--- src/rtl/alu_op_sequencer.sv ---
// Issue/capture stage in front of a combinational ALU: one op in flight, result after SETTLE cycles.
// Latency: SETTLE edges from accept to result valid (0 for illegal opcodes). Backpressure: result held until res_ready.
module alu_op_sequencer #(
    parameter int WIDTH  = 4,
    parameter int SETTLE = 1
) (
    input  logic             clk,
    input  logic             rst_n,
    input  logic             in_valid,
    output logic             in_ready,
    input  logic [2:0]       in_op,
    input  logic [WIDTH-1:0] in_a,
    input  logic [WIDTH-1:0] in_b,
    output logic [WIDTH-1:0] alu_a,
    output logic [WIDTH-1:0] alu_b,
    output logic [2:0]       alu_signal,
    input  logic [WIDTH-1:0] alu_out,
    output logic             res_valid,
    input  logic             res_ready,
    output logic [WIDTH-1:0] res_data,
    output logic             res_zero,
    output logic             res_err
);

    typedef enum logic [1:0] {IDLE, WAIT, DONE} state_t;

    state_t     state;
    logic [3:0] cnt;
    logic       op_legal;

    assign in_ready = (state == IDLE);

    always_comb begin
        op_legal = 1'b0;
        case (in_op)
            3'b000, 3'b001, 3'b010, 3'b110, 3'b111: op_legal = 1'b1;
            default:                                op_legal = 1'b0;
        endcase
    end

    always_ff @(posedge clk or negedge rst_n) begin
        if (!rst_n) begin
            state      <= IDLE;
            cnt        <= '0;
            alu_a      <= '0;
            alu_b      <= '0;
            alu_signal <= '0;
            res_data   <= '0;
            res_valid  <= 1'b0;
            res_zero   <= 1'b0;
            res_err    <= 1'b0;
        end else begin
            case (state)
                IDLE: begin
                    if (in_valid) begin
                        if (op_legal) begin
                            alu_a      <= in_a;
                            alu_b      <= in_b;
                            alu_signal <= in_op;
                            cnt        <= 4'(SETTLE - 1);
                            state      <= WAIT;
                        end else begin
                            // Illegal op never reaches the ALU; report straight away.
                            res_data  <= '0;
                            res_zero  <= 1'b1;
                            res_err   <= 1'b1;
                            res_valid <= 1'b1;
                            state     <= DONE;
                        end
                    end
                end
                WAIT: begin
                    if (cnt == 4'd0) begin
                        res_data  <= alu_out;
                        res_zero  <= (alu_out == '0);
                        res_err   <= 1'b0;
                        res_valid <= 1'b1;
                        state     <= DONE;
                    end else begin
                        cnt <= cnt - 4'd1;
                    end
                end
                DONE: begin
                    if (res_ready) begin
                        res_valid <= 1'b0;
                        state     <= IDLE;
                    end
                end
                default: state <= IDLE;
            endcase
        end
    end

endmodule

--- config.mk ---
export PLATFORM = asap7
export DESIGN_NAME = alu_op_sequencer
export DESIGN_NICKNAME = d
export VERILOG_FILES = /design/src/rtl/alu_op_sequencer.sv
export SDC_FILE = /design/constraint.sdc
export NUM_CORES = 1
export LEC_CHECK = 0
export BUFFER_PORTS_ARGS = -buffer_cell BUFx2_ASAP7_75t_R
export CAP_MARGIN = 25
export CORE_ASPECT_RATIO = 0.9
export CORE_MARGIN = 1
export CORE_UTILIZATION = 56
export CORNER = TC
export CTS_CLUSTER_DIAMETER = 50
export DETAILED_ROUTE_END_ITERATION = 8
export GPL_ROUTABILITY_DRIVEN = 0
export HOLD_SLACK_MARGIN = 10.0
export PLACE_DENSITY = 0.89
export SYNTH_ARGS = -nofsm -noshare
export SYNTH_HDL_FRONTEND = slang
export SYNTH_SLANG_ARGS = --single-unit
--- constraint.sdc ---
# times in ps, capacitances in fF
create_clock -name clk -period 570 [get_ports clk]
set_clock_uncertainty 20 [all_clocks]
set_input_delay 28.5 -clock clk [delete_from_list [all_inputs] [get_ports clk]]
set_output_delay 28.5 -clock clk [all_outputs]
set_load 2 [all_outputs]
Word-level counts from Yosys, hierarchy flattened. Index checks and enable logic that the tools add are counted.

$add $sub $neg: 1. Equality and inequality tests: 12. Mux-type cells: 23. Reduce and logical (&&, ||, !) cells: 12.

Operator list (count): 4-bit 2-to-1 mux (6); 4-bit one-hot mux with 2 select lines (2); 2-bit != test, second input constant (5); 4-bit logical NOT (2); 2-bit 2-to-1 mux (4); 4-bit AND reduction (2); 1-bit 2-to-1 mux (7); 3-bit == test, second input constant (2); 2-bit one-hot mux with 3 select lines (1); 3-bit AND reduction (2); 5-bit AND reduction (1); 5-bit OR reduction (1); 1-bit one-hot mux with 2 select lines (2); 4-bit by 1-bit subtractor with 4-bit output, second input constant (1); 3-bit by 1-bit == test with 1-bit output, second input constant (1); 3-bit by 2-bit == test with 1-bit output, second input constant (1); 3-bit logical NOT (1); 1-bit one-hot mux with 3 select lines (1); 3-bit nonzero test (1); 2-bit by 1-bit == test with 1-bit output, second input constant (1); 2-bit == test, second input constant (1); 2-bit logical NOT (1); 2-bit by 1-bit != test with 1-bit output, second input constant (1); 2-bit nonzero test (1).

Flip-flop bits (word level): 24. Input bits: 19. Output and inout port bits: 19. Logic and storage cells: 57.

Longest topological paths before layout. Gate-level depths: netlist of run 1.

Word-level depth: 6. Gate-level depth with buffers: 6. Depth with buffers taken out: 5.

Worst setup path before layout of run 1. OpenSTA, ideal clock, no wires.

Kind: reg2reg. Start point: register cnt[0]. End point: register cnt[1]. Setup time: 28.3 ps. Arrival time: 202.1 ps. Required time: 521.7 ps. Path slack: 319.6 ps. Cell stages (with the launch flop): 6. Path buffers: 0. Clock period less this slack: 250.4 ps. Cell sequence: DFFASRHQNx1 AND3x1 NAND2x1 AO32x1 OA211x2 OAI21x1.

Cells in the longest elaborated chain, start to end: 3. Elaborated cells between the ends (all ways): 6. Those cells by class: add/sub (1); eq/ne (1); mux (2); reduce/logical (2).

RTL lines: start: declaration (RTL line 28) `logic [3:0] cnt;`; start signal: assignment (RTL line 60) `cnt <= 4'(SETTLE - 1);`; start signal: assignment (RTL line 80) `cnt <= cnt - 4'd1;`; 4-bit by 1-bit subtractor with 4-bit output or 4-bit logical NOT (tied branches) (RTL line 80, 73); 4-bit 2-to-1 mux or 2-bit != test (tied branches); 4-bit one-hot mux with 2 select lines or 4-bit AND reduction (tied branches).

Parallel ways exist; a longest one is shown, timed or not. The select of a mux whose other input is x is not followed. A chain may end at the register's enable or synchronous reset.

Final worst setup path of run 1.
Start point: register state[1]. End point: register alu_signal[0].

Cells in the longest elaborated chain, start to end: 2.

RTL lines: start: declaration (RTL line 27) `state_t state;`; start signal: assignment (RTL line 43) `state <= IDLE;`; start signal: assignment (RTL line 61) `state <= WAIT;`; start signal: assignment (RTL line 68) `state <= DONE;`; 2-bit logical NOT (RTL line 53) `case (state)`; 3-bit AND reduction (no source line); end signal: assignment (RTL line 59) `alu_signal <= in_op;`; end: declaration (RTL line 16) `output logic [2:0] alu_signal,`.

Every way passes these cells.

==> impl_metrics.ini, run 1 <==
[min_path]
worstHoldPathType = input port to register

[floorplanning]
dieArea_sq_um = 57.2
die_h_microns = 7.28
die_w_microns = 7.86
core_area_sq_um = 29.9
start_util = 0.579
ioPinCount = 38
placementRows = 19

[worst_setup_path]
start_kind = register
crit_path_max_fanout = 20
required_ps = 600
path_buf_inv = 1
worstPathArrival_ps = 400
critPathSlowestCell = DFFASRHQNx1
cpLargestDelayFamily = simple AND/OR/NAND/NOR gates
path_class = register to register
cp_slowest_stage_delay_ps = 126
crit_chain = AND3x1 -> AND3x1 -> NOR2x1 -> AO21x1 -> BUFx2
crit_top_cell = AND3x1
end_kind = register

[place]
portBuffers = 37
dpl.hpwl_microns = 256
placed_cells = 218

[yosys]
synth_top_area_frac = 0.525
synth_area_per_cell_sq_um = 0.140
yosys.area.top_type = DFFASRHQNx1
yosys.area_share.simple = 0.165
yosysSeqAreaShare = 0.525
synth_comb_area_leader = compound AO/OA/AOI/OAI gates
netlist-cell-type-count = 21
ys_seq_elements = 24
synth_compound_area_frac = 0.210
synth_cells = 124
yosys-top-cells-area = DFFASRHQNx1 (53%), AO21x1 (8.1%), INVx1 (6.8%)
synthesis.area_sq_um = 17.3
synthAdderAreaFrac = 0
yosys_warnings = 1
synth-xor-area-share = 0

[global_routing]
grt_pass1_wl_microns = 668
grt_max_degree = 25
grt_pass1_vias = 1484
gr-total-overflow = 0
track_usage = 0.0932

[sta]
hold_viol = 0
min_period_over_period = 0.649
setup_viol = 0
setup-tns-final_ps = 0
fin_crit_ps = 370
tightest_slew_ps = 169
drv_slew = 0
fmax_mhz = 2710
rsz0062_at_grt = false
max-slew-margin-rel = 0.472
finalHoldWorstSlack_ps = 10.7

[routing]
vias_per_cell = 5.84
dr_total_vias = 1572
m3_length_microns = 220
wire_per_inst_microns = 1.54
m4_length_microns = 51
ant_nets = 0
drt-m2-wl_microns = 125
drt_wl_total_microns = 415
drt_iter0_markers = 58
drc = 0
drt_pass1_iterations = 2

[cells_and_area]
register_area_sq_um = 9.10
diodes = 0
fin_util = 0.849
area_growth_pct = 46.6
drive_gt1_frac = 0.424
n_fill_cell = 140
multi_input_area_sq_um = 6.49
fin_nets = 251
stdcell_count = 269

[power]
peakVddDrop_v = 0.00603
power_leakage_uw = 0.0163
power_density_nw_per_um2 = 9630

[run]
cap_violations = 0

[clocking]
cts_buffers = 3
clockRootBuffer = BUFx2
cts_tree = built
cts_setup_buffers = 0
clock_path_buffers = 2
cts-resized-gates = 0
htreeDepth = 1
cts_hold_buf = 46
insertion_delay_ps = 50
cts.sinks = 24
clk_pin_slew_ps = 44

[run_status]
status = completed
-- layout make-up --
type                       count  share of cell area
clock buffer                   3             0.00861
clock inverter                 1             0.00287
inverter                      28              0.0488
multi-input combinational     67               0.255
sequential                    24               0.358
tap                           38              0.0436
tie                           24              0.0413
timing repair buffer          84               0.241
-- final timing paths --
kind,from,endpoint,slack [ps],cells after the start
setup / recovery,state[1],alu_signal[0],200,5
hold / removal,in_op[1],alu_signal[1],11,4
setup reg to reg,state[1],alu_signal[0],200,5
hold reg to reg,res_err,res_err,37,1
max in group asynchronous,rst_n,alu_b[0],488,4
min in group asynchronous,rst_n,cnt[0],12,4
-- routing by layer --
layer,global-route usage,share of wire
M7,0,0
M2,0.184,0.30
M4,0.0247,0.12
M5,0.0251,0.043
M6,0,0
M3,0.218,0.53
-- kinds of logic (layout without fill, tap and decap cells) --
family / Yosys count / in the layout
compound gates: 35 / 35
buf+inv: 32 / 116
flops: 24 / 24
other cells: 1 / 24
simple gates: 32 / 32
-- where the power goes --
| group | internal (uW) | switching [uW] | leakage, uW |
|---|---|---|---|
| logic | 67.0 | 62.4 | 0.0120 |
| clock network | 6.24 | 15.8 | 0.000281 |
| registers | 74.1 | 19.2 | 0.00403 |
| total | 147 | 97.4 | 0.0163 |
-- flip-flops by register name (all words and copies together), names as in the netlist --
signal and count:
cnt 4, alu_b 4, res_err 1, state 2, res_zero 1, alu_signal 3, alu_a 4, res_valid 1
res_data 4
-- Yosys cell counts (all sizes together) --
cell type  number
INV            28
DFFASRHQN      24
AO21           16
NOR2           10
AO32            7
AND3            6
AND2            5
NAND2           5
OAI21           5
BUF             4
AOI21           3
OR3             3
OA211           2
OR4             2
AND4            1
OA21            1
OAI22           1
TIEHI           1
-- cell usage in the layout, fill, tap and decap left out, drive strengths merged --
master     count
AND2           5
AND3           6
AND4           1
AO21          16
AO32           7
AOI21          3
BUF           87
DFFASRHQN     24
INV           29
NAND2          5
NOR2          10
OA21           1
OA211          2
OAI21          5
OAI22          1
OR3            3
OR4            2
TIEHI         24
-- metrics by stage --
step	worst slack (ps)	instance area (sq um)	power (uW)
after global routing	193	25.4	253
after CTS	215	25.3	242
final	200	25.4	245
after global placement	242	21.7	201
after floorplan	320	18.3	175
after detailed placement	234	21.7	203
-- worst min-delay path, delay by kind of cell --
family | cells | cell delay (ps)
buffers and inverters | 3 | 55
AOI/OAI and AO/OA | 1 | 20
Note: power is estimated with default switching activity, not from simulation.
==> inputs of run 2 (changes only) <==
--- a/config.mk
+++ b/config.mk
@@ -9,13 +9,13 @@
 export CAP_MARGIN = 25
 export CORE_ASPECT_RATIO = 0.9
 export CORE_MARGIN = 1
-export CORE_UTILIZATION = 56
+export CORE_UTILIZATION = 47
 export CORNER = TC
 export CTS_CLUSTER_DIAMETER = 50
 export DETAILED_ROUTE_END_ITERATION = 8
 export GPL_ROUTABILITY_DRIVEN = 0
 export HOLD_SLACK_MARGIN = 10.0
-export PLACE_DENSITY = 0.89
+export PLACE_DENSITY = 0.8
 export SYNTH_ARGS = -nofsm -noshare
 export SYNTH_HDL_FRONTEND = slang
 export SYNTH_SLANG_ARGS = --single-unit
==> constraint.sdc (replaced) <==
# times in ps, capacitances in fF
create_clock -name clk -period 317 [get_ports clk]
set_clock_uncertainty 20 [all_clocks]
set_input_delay 15.85 -clock clk [delete_from_list [all_inputs] [get_ports clk]]
set_output_delay 15.85 -clock clk [all_outputs]
set_load 2 [all_outputs]
==> run 2 against run 1 <==
- non-clock buffer count increased by 16
- via count increased by 0.95%
- count of clock-buffer cells in the layout unchanged
- first-iteration DRC count decreased by 60%
- final area increased by 5.2%
- critical path depth unchanged
- combinational power increased by 95%
- final cell count increased by 7.4%
- maximum frequency increased by 34%
- global-route usage decreased by 1.6 points
- core utilization decreased by 11 points
- sequential share of layout area decreased by 1.8 points
- critical path type unchanged
==> impl_metrics.ini, run 2 (synthesis results as in run 1) <==
[clocking]
htreeDepth = 1
cts.sinks = 24
cts-resized-gates = 0
cts_hold_buf = 61
clock_path_buffers = 2
insertion_delay_ps = 50
cts_setup_buffers = 0
cts_tree = built
clockRootBuffer = BUFx2
cts_buffers = 3
clk_pin_slew_ps = 42

[run_status]
status = completed

[min_path]
worstHoldPathType = input port to register

[place]
place_area_sq_um = 22.0
placed_cells = 224
portBuffers = 37
dpl.hpwl_microns = 244

[worst_setup_path]
start_kind = register
required_ps = 333
end_kind = register
crit_path_max_fanout = 7
path_class = register to register
worstPathArrival_ps = 293

[cells_and_area]
diodes = 0
fin_util = 0.739
final_cell_mix = BUFx2 (101), INVx1 (27), DFFASRHQNx1 (24), TIEHIx1 (24), AO21x1 (16)
n_fill_cell = 179
area_growth_pct = 54.2
stdcell_count = 289
fin_area_sq_um = 26.7
layout_commonest_cell = BUFx2
multi_input_area_sq_um = 6.49
fin_nets = 267
register_area_sq_um = 9.10
drive_gt1_frac = 0.462

[floorplanning]
die_h_microns = 7.76
dieArea_sq_um = 65.2
placementRows = 21
die_w_microns = 8.40
ioPinCount = 38
start_util = 0.479
core_area_sq_um = 36.1

[routing]
m4_length_microns = 43
drt-m2-wl_microns = 144
wire_per_inst_microns = 1.35
drt_wl_total_microns = 389
m3_length_microns = 190
ant_nets = 0
drc = 0
drt_pass1_iterations = 4
dr_total_vias = 1587
vias_per_cell = 5.49
drt_iter0_markers = 23

[global_routing]
track_usage = 0.0768
grt_pass1_wl_microns = 653
grt_max_degree = 25
grt_pass1_vias = 1532
gr-total-overflow = 0

[power]
peakVddDrop_v = 0.00531
power_density_nw_per_um2 = 16800
power_uw = 448
power_leakage_uw = 0.0176

[sta]
max-slew-margin-rel = 0.673
setup-tns-final_ps = 0
fin_crit_ps = 277
drv_slew = 0
tightest_slew_ps = 105
min_period_over_period = 0.873
setup_viol = 0
fmax_mhz = 3610
rsz0062_at_grt = false
hold_viol = 0

[run]
cap_violations = 0
-- run 2: cell types whose count changed in the layout (fill, tap and decap cells not counted), sizes merged --
cell / previous run / this run
BUF: 87 / 103
-- run 2: worst paths after layout --
kind	startpoint	end	slack [ps]	depth (start not counted)
min in group asynchronous	rst_n	alu_a[2]	15	5
setup reg to reg	state[0]	res_data[0]	40	5
setup / recovery	state[0]	res_data[0]	40	5
hold / removal	alu_out[1]	res_data[1]	13	5
hold reg to reg	res_err	res_err	36	1
max in group asynchronous	rst_n	res_data[3]	232	5
-- run 2: power breakdown --
part	internal [uW]	switching (uW)	leakage, uW
registers	133	25.0	0.00403
logic	129	121	0.0133
clock network	11.2	27.9	0.000281
total	274	174	0.0176
-- run 2: final cells by class --
class / count / area share
Clock buffer: 3 / 0.00819
Multi-Input combinational cell: 67 / 0.243
Tie cell: 24 / 0.0393
Timing Repair Buffer: 100 / 0.274
Clock inverter: 1 / 0.00273
Sequential cell: 24 / 0.341
Tap cell: 42 / 0.0459
Inverter: 28 / 0.0464
-- run 2: critical path: stages, from the launching register on --
cell         delay, ps
DFFASRHQNx1         81
INVx1               36
AND2x2              38
OAI21x1             30
AO32x1              36
BUFx2               20
-- run 2: layer usage --
metal,vias up,GRT usage,part of all wire
M1,627,-,-
M2,840,0.169,0.37
M3,105,0.160,0.49
M4,15,0.0253,0.11
M5,0,0.0205,0.028
M6,0,0,0
M7,-,0,0
-- run 2: stage by stage --
step	setup slack, ps	hold slack, ps
5_1_grt	34.3	11.9
6_report	40.1	13.4
3_3_place_gp	64.2	16.3
3_5_place_dp	58.7	16.4
4_1_cts	47.0	12.3
2_1_floorplan	66.6	-25.3
